File: src/rtl/spm_pkg.sv
// Shared definitions for the serial multiplier datapath.
// Used by the PISO shifter and the SIPO collector.
package spm_pkg;

  localparam int SPM_WIDTH = 64;

  typedef enum logic [1:0] {
    IDLE    = 2'd0,
    COLLECT = 2'd1,
    HOLD    = 2'd2
  } spm_state_e;

endpackage

File: src/rtl/sipo_bit_counter.sv
// Accepted-bit counter for the SIPO collector.
// tc flags the increment that completes a word.
module sipo_bit_counter #(
  parameter int WIDTH = 64
) (
  input  logic clk,
  input  logic rst,
  input  logic clr,
  input  logic inc,
  output logic tc
);

  localparam int CNT_W = $clog2(WIDTH + 1);

  logic [CNT_W-1:0] cnt_q;
  logic [CNT_W-1:0] cnt_d;

  assign tc = inc && (cnt_q == CNT_W'(WIDTH - 1));

  always_comb begin
    cnt_d = cnt_q;
    if (clr || tc) begin
      cnt_d = '0;
    end else if (inc) begin
      cnt_d = cnt_q + 1'b1;
    end
  end

  always_ff @(posedge clk) begin
    if (rst) begin
      cnt_q <= '0;
    end else begin
      cnt_q <= cnt_d;
    end
  end

endmodule

File: src/rtl/sipo_collector.sv
// Serial-in parallel-out collector, LSB first,
// with valid/ready output and sticky overrun flag.
module sipo_collector
  import spm_pkg::*;
#(
  parameter int WIDTH = SPM_WIDTH
) (
  input  logic             clk,
  input  logic             rst,
  input  logic             start,
  input  logic             en,
  input  logic             din,
  output logic [WIDTH-1:0] dout,
  output logic             out_valid,
  input  logic             out_ready,
  output logic             busy,
  output logic             overrun
);

  spm_state_e       state_q, state_d;
  logic [WIDTH-1:0] shreg_q, shreg_d;
  logic [WIDTH-1:0] dout_q, dout_d;
  logic             ovr_q, ovr_d;
  logic             cnt_clr;
  logic             cnt_inc;
  logic             cnt_tc;

  sipo_bit_counter #(
    .WIDTH (WIDTH)
  ) u_cnt (
    .clk (clk),
    .rst (rst),
    .clr (cnt_clr),
    .inc (cnt_inc),
    .tc  (cnt_tc)
  );

  always_comb begin
    state_d = state_q;
    shreg_d = shreg_q;
    dout_d  = dout_q;
    ovr_d   = ovr_q;
    cnt_clr = 1'b0;
    cnt_inc = 1'b0;
    unique case (state_q)
      IDLE: begin
        if (start) begin
          state_d = COLLECT;
          shreg_d = '0;
          cnt_clr = 1'b1;
        end
      end
      COLLECT: begin
        // start wins over a same-cycle data bit
        if (start) begin
          shreg_d = '0;
          cnt_clr = 1'b1;
        end else if (en) begin
          shreg_d = {din, shreg_q[WIDTH-1:1]};
          cnt_inc = 1'b1;
          if (cnt_tc) begin
            dout_d  = shreg_d;
            state_d = HOLD;
          end
        end
      end
      HOLD: begin
        if (out_ready) begin
          if (start) begin
            state_d = COLLECT;
            shreg_d = '0;
            cnt_clr = 1'b1;
          end else begin
            state_d = IDLE;
          end
        end else if (start) begin
          ovr_d = 1'b1;
        end
      end
      default: state_d = IDLE;
    endcase
  end

  always_ff @(posedge clk) begin
    if (rst) begin
      state_q <= IDLE;
      shreg_q <= '0;
      dout_q  <= '0;
      ovr_q   <= 1'b0;
    end else begin
      state_q <= state_d;
      shreg_q <= shreg_d;
      dout_q  <= dout_d;
      ovr_q   <= ovr_d;
    end
  end

  assign dout      = dout_q;
  assign out_valid = (state_q == HOLD);
  assign busy      = (state_q == COLLECT);
  assign overrun   = ovr_q;

endmodule

File: config.mk
export PLATFORM = asap7
export DESIGN_NAME = sipo_collector
export DESIGN_NICKNAME = d
export VERILOG_FILES = /design/src/rtl/spm_pkg.sv /design/src/rtl/sipo_bit_counter.sv /design/src/rtl/sipo_collector.sv
export SDC_FILE = /design/constraint.sdc
export NUM_CORES = 1
export LEC_CHECK = 0
export BUFFER_PORTS_ARGS = -buffer_cell BUFx2_ASAP7_75t_R
export CAP_MARGIN = 25
export CORE_MARGIN = 1.5
export CORE_UTILIZATION = 25
export CORNER = TC
export CTS_CLUSTER_SIZE = 30
export DETAILED_ROUTE_END_ITERATION = 7
export GPL_ROUTABILITY_DRIVEN = 0
export SLEW_MARGIN = 15
export SYNTH_ARGS = -nofsm -noshare
export SYNTH_HDL_FRONTEND = slang
export SYNTH_SLANG_ARGS = --single-unit
File: constraint.sdc
# times in ps, capacitances in fF
create_clock -name clk -period 455 [get_ports clk]
set_input_delay 22.75 -clock clk [delete_from_list [all_inputs] [get_ports clk]]
set_output_delay 22.75 -clock clk [all_outputs]
set_load 1 [all_outputs]
* After elaboration in Yosys (flattened, before gate mapping) *
Cells that the tools add are included.

word-level totals
  bits of input ports = 6
  bits in registers = 138
  word-level logic and storage cells = 45

operators by class
  eq/ne operators = 9
  $add $sub $neg = 1
  bitwise gates (word level) = 2
  reductions and logical operators = 10
  mux-type cells = 18

operators with widths
  kind                                                   number
  2-to-1 mux 64 bit                                      4
  one-hot mux 64 bit (3 select lines)                    1
  2-to-1 mux 2 bit                                       5
  adder 7 x 1 -> 7 bit, second input constant            1
  equality test 7 x 6 -> 1 bit, second input constant    1
  2-to-1 mux 1 bit                                       6
  inequality test 2 bit, second input constant           3
  one-hot mux 2 bit (3 select lines)                     1
  AND reduction 3 bit                                    2
  AND reduction 5 bit                                    1
  inequality test 2 x 1 -> 1 bit, second input constant  2
  AND reduction 4 bit                                    1
  OR reduction 2 bit                                     2
  inequality test 3 bit, second input constant           1
  nonzero test 3 bit                                     1
  equality test 2 x 1 -> 1 bit, second input constant    1
  equality test 2 bit, second input constant             1
  logical NOT 2 bit                                      1
  NOT 1 bit                                              2
  one-hot mux 1 bit (2 select lines)                     1
  logical AND 1 bit                                      1
  logical OR 1 bit                                       1

* Logic depth before layout (Yosys ltp) *
Gate-level depths: netlist of the first run.

  word-level depth = 8
  mapped depth = 6
  depth with buffers taken out = 4

* Cells and area by module *
From an unflattened synthesis of the first run, not the netlist that was laid out.

unflattened totals
  cells, all modules = 478
  area, all modules = 75.481 um2

modules (own cells, without submodules)
  module            cells each  area an instance (um2)  instances
  sipo_collector    449         71.296                  1
  sipo_bit_counter  29          4.184                   1

* Least setup slack after synthesis of the first run *
Ideal clock, no wire load.

  path kind = register to register
  start = reg u_cnt.cnt_q[4]
  end = reg dout_q[15], in the netlist dout[15]
  buffers on the path = 2
  setup time = 20.1 ps
  setup slack = 186.8 ps
  arrival time = 248.1 ps
  period minus slack after synthesis = 268.2 ps
  required time = 434.9 ps
  cell stages (with the launch flop) = 7
  cells stage by stage = DFFHQNx1 OR2x2 OR4x1 BUFx6f NOR3x2 BUFx2 OA211x2

between the ends
  cells in the longest elaborated chain, start to end = 3

RTL lines
  item                                  line                    text
  start: declaration                    sipo_bit_counter.sv:15  logic [CNT_W-1:0] cnt_q;
  start signal: assignment              sipo_bit_counter.sv:33  cnt_q <= cnt_d;
  equality test 7 x 6 -> 1 bit          sipo_bit_counter.sv:18  assign tc = inc && (cnt_q == CNT_W'(WIDTH - 1));
  logical AND 1 bit                     sipo_bit_counter.sv:18
  AND reduction 4 bit (no source line)  -
  end signal: assignment                sipo_collector.sv:93    dout_q <= dout_d;
  end: declaration                      sipo_collector.sv:22    logic [WIDTH-1:0] dout_q, dout_d;

Every way passes these cells.
A chain may end at the register's enable or synchronous reset.

* Final worst setup path of the first run *
  start = reg u_cnt.cnt_q[4]
  end = reg dout_q[2], in the netlist dout[2]

The elaborated chain is that of the path after synthesis.

==> results of run 1 <==
final cells by class:
cell class | instances | area share
clock buffer | 28 | 0.0464
clock inverter | 4 | 0.00276
tap | 144 | 0.0397
timing repair buffer | 93 | 0.0684
sequential | 137 | 0.378
multi-input combinational | 356 | 0.408
inverter | 135 | 0.0564
worst reg2reg max path, stage by stage (launching register included):
cell and delay (ps):
DFFHQNx1 66, OR2x2 36, OR4x1 52, BUFx3 67
OR4x1 80, OA211x2 36
power breakdown:
group	internal [mW]	total (mW)	switching, mW
logic	0.00622	0.0393	0.0331
registers	0.359	0.360	0.00102
clock network	0.219	0.360	0.141
total	0.584	0.760	0.176
state kept, by name, indices dropped and copies added, names as in the netlist:
| signal | cells |
|---|---|
| overrun | 1 |
| state_q | 2 |
| shreg_q | 63 |
| u_cnt.cnt_q | 7 |
| dout | 64 |
cell usage in the layout (no fill, tap or decap), drive strengths merged:
cell type	count
OA31	1
AND3	6
NOR3	2
OR2	1
AOI21	2
BUF	121
AO21	2
AND5	62
XOR2	1
AND4	3
OA211	65
AOI221	1
OR4	68
INV	139
OR3	4
NOR2	1
OR5	1
DFFHQN	137
NAND2	1
AND2	2
AOI211	63
AO221	1
OAI21	3
OA21	66
metal layers:
metal,part of all wire,vias to the layer above
M7,0,-
M6,0,0
M5,0.019,0
M4,0.071,47
M3,0.47,356
M2,0.44,3872
M1,-,2664
Yosys cell counts (all sizes together):
cell type | n | area, sq um
AND5 | 62 | 7.23
NAND2 | 1 | 0.0875
AND2 | 2 | 0.175
OAI21 | 3 | 0.350
AOI211 | 63 | 11.0
AO21 | 2 | 0.175
OA31 | 1 | 0.219
AO221 | 1 | 0.146
DFFHQN | 137 | 39.9
NOR2 | 1 | 0.0875
XOR2 | 1 | 0.160
AOI221 | 1 | 0.204
OR2 | 1 | 0.0875
OR5 | 1 | 0.117
OR4 | 68 | 6.94
BUF | 91 | 7.07
OR3 | 4 | 0.350
OA211 | 65 | 7.58
AND3 | 6 | 0.525
AND4 | 3 | 0.306
OA21 | 66 | 6.74
NOR3 | 2 | 0.452
AOI21 | 2 | 0.233
INV | 135 | 5.90
metrics by stage:
stage	setup WS (ps)	total power, mW	hold slack, ps	instances
after global placement	133	0.410	47.5	855
after detailed placement	131	0.410	47.6	855
after floorplan	187	0.407	17.5	719
after CTS	114	0.763	1.27	897
after global routing	101	0.776	0.897	897
final	108	0.760	2.55	897
cell families (layout without fill, tap and decap cells):
kind of cell,count (synthesis),after routing,share of synthesized area
buf+inv,226,260,0.135
compound gates,204,204,0.277
simple gates,151,151,0.170
flops,137,137,0.416
xor+xnor,1,1,0.00167
final timing paths:
path / startpoint / to / slack (ps) / depth (start not counted)
worst max-delay path: u_cnt.cnt_q[4] / dout[2] / 108 / 5
worst min-delay path: out_ready / state_q[1] / 3 / 5
worst max register to register: u_cnt.cnt_q[4] / dout[2] / 108 / 5
worst min register to register: u_cnt.cnt_q[6] / u_cnt.cnt_q[6] / 63 / 2
repair_timing:
item / in CTS / in global routing
hold buffers: 10 / 0
resized for setup: 0 / 0
setup buffers: 0 / 0
endpoints found under the hold margin: 10 / 0
==> metrics.yaml, run 1 <==
vias: 6939
multi_input_area_sq_um: 43.2
viasPerCell: 7.74
clk_latency_ps: 84
avgSynthCellArea_sq_um: 0.134
setup-tns-final_ps: 0
crit_path_cell_trace: "OR2x2, OR4x1, BUFx3, OR4x1, OA211x2"
syn_nets: 725
max_freq_mhz: 2880
rsz0062_at_grt: "no"
grt_pass1_wl_microns: 3360
synthToLayoutAreaGrowth_pct: 10.1
slew_headroom: 0.266
cp_top_family: "simple AND/OR/NAND/NOR gates"
finalSetupViolCount: 0
cp.arrival_ps: 422
period_minus_slack_ps: 347
top_usage_layer: "M2"
overflow: 0
numPortBuffers: 72
ff_latch_area_sq_um: 40.0
wl_per_cell_microns: 2.39
ant_nets: 0
synth_seq_area_share: 0.416
wl_m4_microns: 152
die-area_sq_um: 511
worst-path-buf-inv: 1
grt_use_m4: 0.0161
drv_cap: 0
outcome: "complete, no violations"
drive_gt1_frac: 0.356
hp-class: "input port to flop"
drv_slew: 0
path_common_cell: "OR4x1"
cts.reportedPaths.clkPinSlew_ps: 16
wl_m2_microns: 945
p_per_area_nw_per_um2: 7180
clock_skew_ps: 5.49
end_kind: "flop"
core_area_sq_um: 380
hold_viol: 0
worst_pin_slew_ps: 235
cp.required_ps: 530
grt_max_degree: 131
clock_sinks: 137
drc: 0
ys_types: 27
final_net_count: 746
h-tree-depth: 4
grt_pass1_vias: 6124
fin_area_sq_um: 106
drt_iter0_markers: 188
cts_buffers: 17
die_w_microns: 22.6
yosysWarnings: 1
cp_slowest_cell: "BUFx3"
syn_inst: 719
path_class: "flop to flop"
cts_tree: "done"
globalRoutem2Util: 0.126
fill_cells: 1641
m3_usage: 0.0939
ys_ff_latch: 137
start_util: 0.253
clockBufferDepth: 2
row_count: 72
crit_path_max_fanout: 64
clockRootBuffer: "BUFx4"
n_antenna_cell: 0
ios: 73
wl_m3_microns: 1000
cpPeakStageDelay_ps: 67
peakVddDrop_v: 0.00227
period_share: 0.764
synthesis.area_sq_um: 96.1
power_leakage_nw: 95.5
hpwl_microns: 1220
finalWirelength_microns: 2140
placed_cell_area_sq_um: 99.9
final_util: 0.278
firstDrtPassIters: 4
fp.dieH_microns: 22.6
grt.total_usage: 0.0504
cp-start-kind: "flop"
Note: power is estimated with default switching activity, not from simulation.
==> run 2: changes to the inputs <==
==> constraint.sdc (replaced) <==
# times in ps, capacitances in fF
create_clock -name clk -period 360 [get_ports clk]
set_input_delay 18 -clock clk [delete_from_list [all_inputs] [get_ports clk]]
set_output_delay 18 -clock clk [all_outputs]
set_load 1 [all_outputs]
==> run 2 against run 1 <==
Against the previous run:
- first-iteration DRC count increased by 19%
- non-clock buffer count increased by 9
- combinational power increased by 35%
- register-to-register slack got worse by 64 ps
==> metrics.yaml, run 2 (same netlist as run 1, synthesis figures left out) <==
fp.dieH_microns: 22.6  # unchanged
max_freq_mhz: 2880
cp.required_ps: 342  # -188 ps
start_util: 0.253  # unchanged
drt_iter0_markers: 223  # +19%
hpwl_microns: 1310  # +7.4%
wl_per_cell_microns: 2.40  # +0.46%
finalPower_uw: 988  # +30%
cts_buffers: 17  # unchanged
grt_pass1_wl_microns: 3360  # about the same
cp.arrival_ps: 330  # -93 ps
final_net_count: 755  # +1.2%
reg2reg_depth: 6  # +1
clockRootBuffer: "BUFx4"
die_w_microns: 22.6  # unchanged
outcome: "complete, no violations"
m3_usage: 0.0903  # -0.00360
hold_depth: 4  # -1
peakVddDrop_v: 0.00322  # +42%
finalSetupViolCount: 0  # unchanged
cp-start-kind: "flop"
core_area_sq_um: 380  # unchanged
n_antenna_cell: 0  # unchanged
r2r_setup_slack_ps: 44  # -64 ps
die-area_sq_um: 511  # unchanged
clk_latency_ps: 86  # about the same
fill_cells: 1645  # +0.24%
firstDrtPassIters: 4  # unchanged
overflow: 0  # unchanged
drive_gt1_frac: 0.363  # +0.00677
clock_skew_ps: 5.92  # +0.435 ps
synthToLayoutAreaGrowth_pct: 11.8
p_per_area_nw_per_um2: 9200  # +28%
hp-class: "input port to flop"
grt.total_usage: 0.0508  # +0.000371
path_class: "flop to output pin"
hold_slack_ps: 4.39  # +1.84 ps
finalWirelength_microns: 2170  # +1.4%
vias: 6985  # +0.66%
grt_pass1_vias: 6130  # +0.098%
drc: 0  # unchanged
largest_reg_flops: 64  # unchanged
worst_slack_ps: 12.5  # -95.1 ps
worst_pin_slew_ps: 170  # -64.5 ps
clock_sinks: 137  # unchanged
final_common_cell: "DFFHQNx1"
grt_use_m4: 0.0170  # +0.000833
layout_common_cells: "DFFHQNx1 (135), INVx1 (132), BUFx2 (84)"
ant_nets: 0  # unchanged
final_util: 0.283  # +0.00441
crit_path_max_fanout: 73  # +14%
slew_headroom: 0.468  # +0.202
viasPerCell: 7.72  # -0.23%
period_minus_slack_ps: 348
cts.reportedPaths.clkPinSlew_ps: 16  # about the same
row_count: 72  # unchanged
end_kind: "output pin"
numPortBuffers: 72  # unchanged
drv_slew: 0  # unchanged
pre_cts_ws_ps: 62.2  # -68.8 ps
power_leakage_nw: 99.3  # +3.9%
top_usage_layer: "M2"
grt_max_degree: 131  # unchanged
clockBufferDepth: 2  # unchanged
h-tree-depth: 4  # unchanged
setup-tns-final_ps: 0  # unchanged
hold_viol: 0  # unchanged
ios: 73  # unchanged
cts_tree: "done"
drv_cap: 0  # unchanged
period_share: 0.965
globalRoutem2Util: 0.129  # +0.00287
rsz0062_at_grt: "no"
-- run 2: repair_timing --
action | in CTS | in global routing
hold endpoints to repair | 11 | 0
setup buffers | 0 | 0
setup endpoints to repair | 0 | 1
resized for setup | 0 | 3
hold buffers | 9 | 0
-- run 2: area by class of cell --
type	instances	area [sq um]	area share
Multi-Input combinational cell	356	43.3	0.403
Sequential cell	137	40.0	0.372
Tap cell	144	4.20	0.0391
Timing Repair Buffer	102	8.56	0.0796
Clock inverter	3	0.219	0.00204
Inverter	135	5.96	0.0555
Clock buffer	28	5.28	0.0491
-- run 2: critical path, cell delays in order, from the launching register on --
cell and delay, ps:
DFFHQNx3 71, BUFx10 41, BUFx24 42, AND2x4 40, BUFx2 21
-- run 2: power by group --
group	switching, mW	internal, mW	total [mW]
clock	0.180	0.300	0.480
combinational	0.0426	0.0102	0.0529
sequential	0.00126	0.454	0.455
total	0.224	0.764	0.988
-- run 2: per-layer routing --
layer  share of wire  wire length [microns]
M7                 0                      0
M6                 0                      0
M5             0.023                     51
M4             0.081                    175
M3              0.46                    994
M2              0.44                    950
-- run 2: final timing paths --
path / from / to
setup / recovery: state_q[1] / busy
hold / removal: din / dout[63]
setup reg to reg: state_q[1] / u_cnt.cnt_q[5]
hold reg to reg: u_cnt.cnt_q[6] / u_cnt.cnt_q[6]
-- run 2: metrics by stage --
step,area (sq um),cells
floorplan,96.1,719
global placement,101,864
detailed placement,101,864
CTS,107,904
global route,107,905
finish,107,905
==> run 3: changes to the inputs <==
--- a/config.mk
+++ b/config.mk
@@ -5,6 +5,7 @@
 export SDC_FILE = /design/constraint.sdc
 export NUM_CORES = 1
 export LEC_CHECK = 0
+export ABC_AREA = 1
 export BUFFER_PORTS_ARGS = -buffer_cell BUFx2_ASAP7_75t_R
 export CAP_MARGIN = 25
 export CORE_MARGIN = 1.5
==> run 3 against run 2 <==
Against the previous run:
- combinational power about the same
- utilization increased by 0.21 points
- count of clock-buffer cells in the layout down 5
- die area increased by 7.1%
- power rose by 2.0%
- global-route usage fell by 0.45 points
- clock power up 4.8%
- worst setup slack better by 3.8 ps
- critical path depth up 4
- critical endpoint is now dout[63]
==> metrics.yaml, run 3 <==
largest_reg_flops: 64  # unchanged
synth_xor_area_frac: 0.00771  # +0.00604
setup-tns-final_ps: 0  # unchanged
numPortBuffers: 72  # unchanged
place_inst: 950  # +10%
drv_slew: 0  # unchanged
cp-start-kind: "flop"
period_share: 0.955  # -0.0107
cp.required_ps: 437  # +95 ps
pre_cts_ws_ps: 60.0  # -2.12 ps
synthToLayoutAreaGrowth_pct: 12.9
clockBufferDepth: 2  # unchanged
max_freq_mhz: 2910  # +1.1%
ys_top_cells_by_count: "INVx1 (139), DFFHQNx1 (137), AOI21x1 (134), OAI21x1 (130), NAND3x1 (64)"
hpwl_microns: 1300  # -0.19%
clockRootBuffer: "BUFx4"
p_per_area_nw_per_um2: 8580  # -6.6%
die_w_microns: 23.4  # +3.5%
yosysMostFrequentCell: "INVx1"
clk_latency_ps: 85  # about the same
grt.total_usage: 0.0463  # -0.00451
drt_iter0_markers: 97  # -57%
layout_common_cells: "INVx1 (137), DFFHQNx1 (137), AOI21x1 (134)"
hp-class: "input port to flop"
yosys.area_share.adder: 0  # unchanged
rsz0062_at_grt: "yes"
grt_pass1_wl_microns: 3350  # -0.39%
grt_pass1_vias: 6216  # +1.4%
h-tree-depth: 4  # unchanged
slew_headroom: 0.335  # -0.133
final_net_count: 836  # +11%
row_count: 75  # +4.2%
worst_slack_ps: 16.3  # +3.84 ps
syn_nets: 793  # +9.4%
clock_skew_ps: 6.81  # +0.892 ps
fp.dieH_microns: 23.4  # +3.5%
power_leakage_nw: 103  # +3.6%
grt_max_degree: 82  # -37%
placed_cell_area_sq_um: 110  # +9.2%
drv_cap: 0  # unchanged
synth_seq_area_share: 0.384  # -0.0317
finalWirelength_microns: 2050  # -5.5%
path_class: "flop to flop"
crit_path_max_fanout: 37  # -49%
cts_tree: "done"
hold_viol: 0  # unchanged
end_kind: "flop"
avgSynthCellArea_sq_um: 0.132  # -1.1%
synthArstFlopShare: 0  # unchanged
ys_ff_latch: 137  # unchanged
ant_nets: 0  # unchanged
ys.flop_type: "DFFHQNx1"
start_util: 0.252  # -0.000537
core_area_sq_um: 412  # +8.5%
cp.arrival_ps: 421  # +91 ps
syn_inst: 787  # +9.5%
drc: 0  # unchanged
yosysTopAreaCell: "DFFHQNx1"
vias: 6674  # -4.5%
die-area_sq_um: 548  # +7.1%
overflow: 0  # unchanged
n_antenna_cell: 0  # unchanged
outcome: "complete, no violations"
synthTopCellsByArea: "DFFHQNx1 (38%), AOI21x1 (15%), OAI21x1 (15%), NAND3x1 (9.9%), OR4x1 (6.1%)"
worst_pin_slew_ps: 213  # +42.5 ps
cts_buffers: 17  # unchanged
wl_per_cell_microns: 2.07  # -14%
synth_comb_area_leader: "compound AO/OA/AOI/OAI gates"
fin_area_sq_um: 117  # +9.3%
finalSetupViolCount: 0  # unchanged
cts.reportedPaths.clkPinSlew_ps: 15  # about the same
r2r_setup_slack_ps: 16  # -28 ps
synthesis.area_sq_um: 104  # +8.3%
period_minus_slack_ps: 344  # -3.84 ps
viasPerCell: 6.72  # -13%
drive_gt1_frac: 0.178  # -0.185
ys_types: 22  # -19%
clock_sinks: 137  # unchanged
peakVddDrop_v: 0.00312  # -2.9%
synth_top_area_frac: 0.384  # -0.0317
yosysWarnings: 1  # unchanged
ios: 73  # unchanged
fin_cells: 993  # +9.7%
yosys.area_share.simple: 0.187  # +0.0163
synth-compound-area-share: 0.306  # +0.0287
firstDrtPassIters: 4  # unchanged
## run 3: cell count changes after synthesis, moves of 63 or more
cell / change
NAND3x1: +64
OA21x2: -63
OA211x2: -65
AOI21x1: +132
OAI21x1: +127
## run 3: layout make-up
type | count | area (sq um)
clock buffer | 23 | 4.94
sequential | 137 | 39.9
inverter | 140 | 6.18
fill | 1832 | 295
multi-input combinational | 434 | 52.3
tap | 150 | 4.37
timing repair buffer | 100 | 8.59
clock inverter | 9 | 1.09
## run 3: routing by layer
layer  vias up  track usage  routed length (microns)
M1        2710            -                        -
M2        3671        0.109                      876
M3         241       0.0888                      992
M4          52       0.0167                      134
M5           0       0.0121                       49
M6           0            0                        0
M7           -            0                        0
## run 3: worst max-delay path: stages, from the launching register on
cell      delay, ps
DFFHQNx1         67
NOR2x1           28
NAND2x1          29
NOR2x1           26
BUFx6f           38
BUFx24           48
NAND3x2          31
AOI21x1          12
BUFx2            23
## run 3: worst paths after layout
path / depth (start not counted) / to / from
max reg2reg: 8 / dout[63] / u_cnt.cnt_q[0]
max: 8 / dout[63] / u_cnt.cnt_q[0]
min reg2reg: 1 / u_cnt.cnt_q[6] / u_cnt.cnt_q[6]
min: 5 / state_q[1] / rst
## run 3: kinds of logic (layout without fill, tap and decap cells)
group / after synthesis / count (layout)
compound gates: 273 / 273
flops: 137 / 137
simple gates: 156 / 156
xor+xnor: 5 / 5
buf+inv: 216 / 272
## run 3: report_power, final
group	switching [mW]	internal (mW)
registers	0.000442	0.452
logic	0.0450	0.00792
clock network	0.201	0.302
## run 3: timing repair
item	4_1_cts	5_1_grt
setup buffers	0	0
endpoints found under the hold margin	21	0
endpoints found under the setup margin	0	1
hold buffers	10	0
resized for setup	0	2
## run 3: per-stage QoR
stage	total power, mW	utilization	hold slack, ps
floorplan	0.516	-	28.0
global placement	0.520	0.267	51.9
detailed placement	0.519	0.267	52.7
CTS	1.02	0.283	1.24
global route	1.03	0.285	2.52
finish	1.01	0.285	5.04
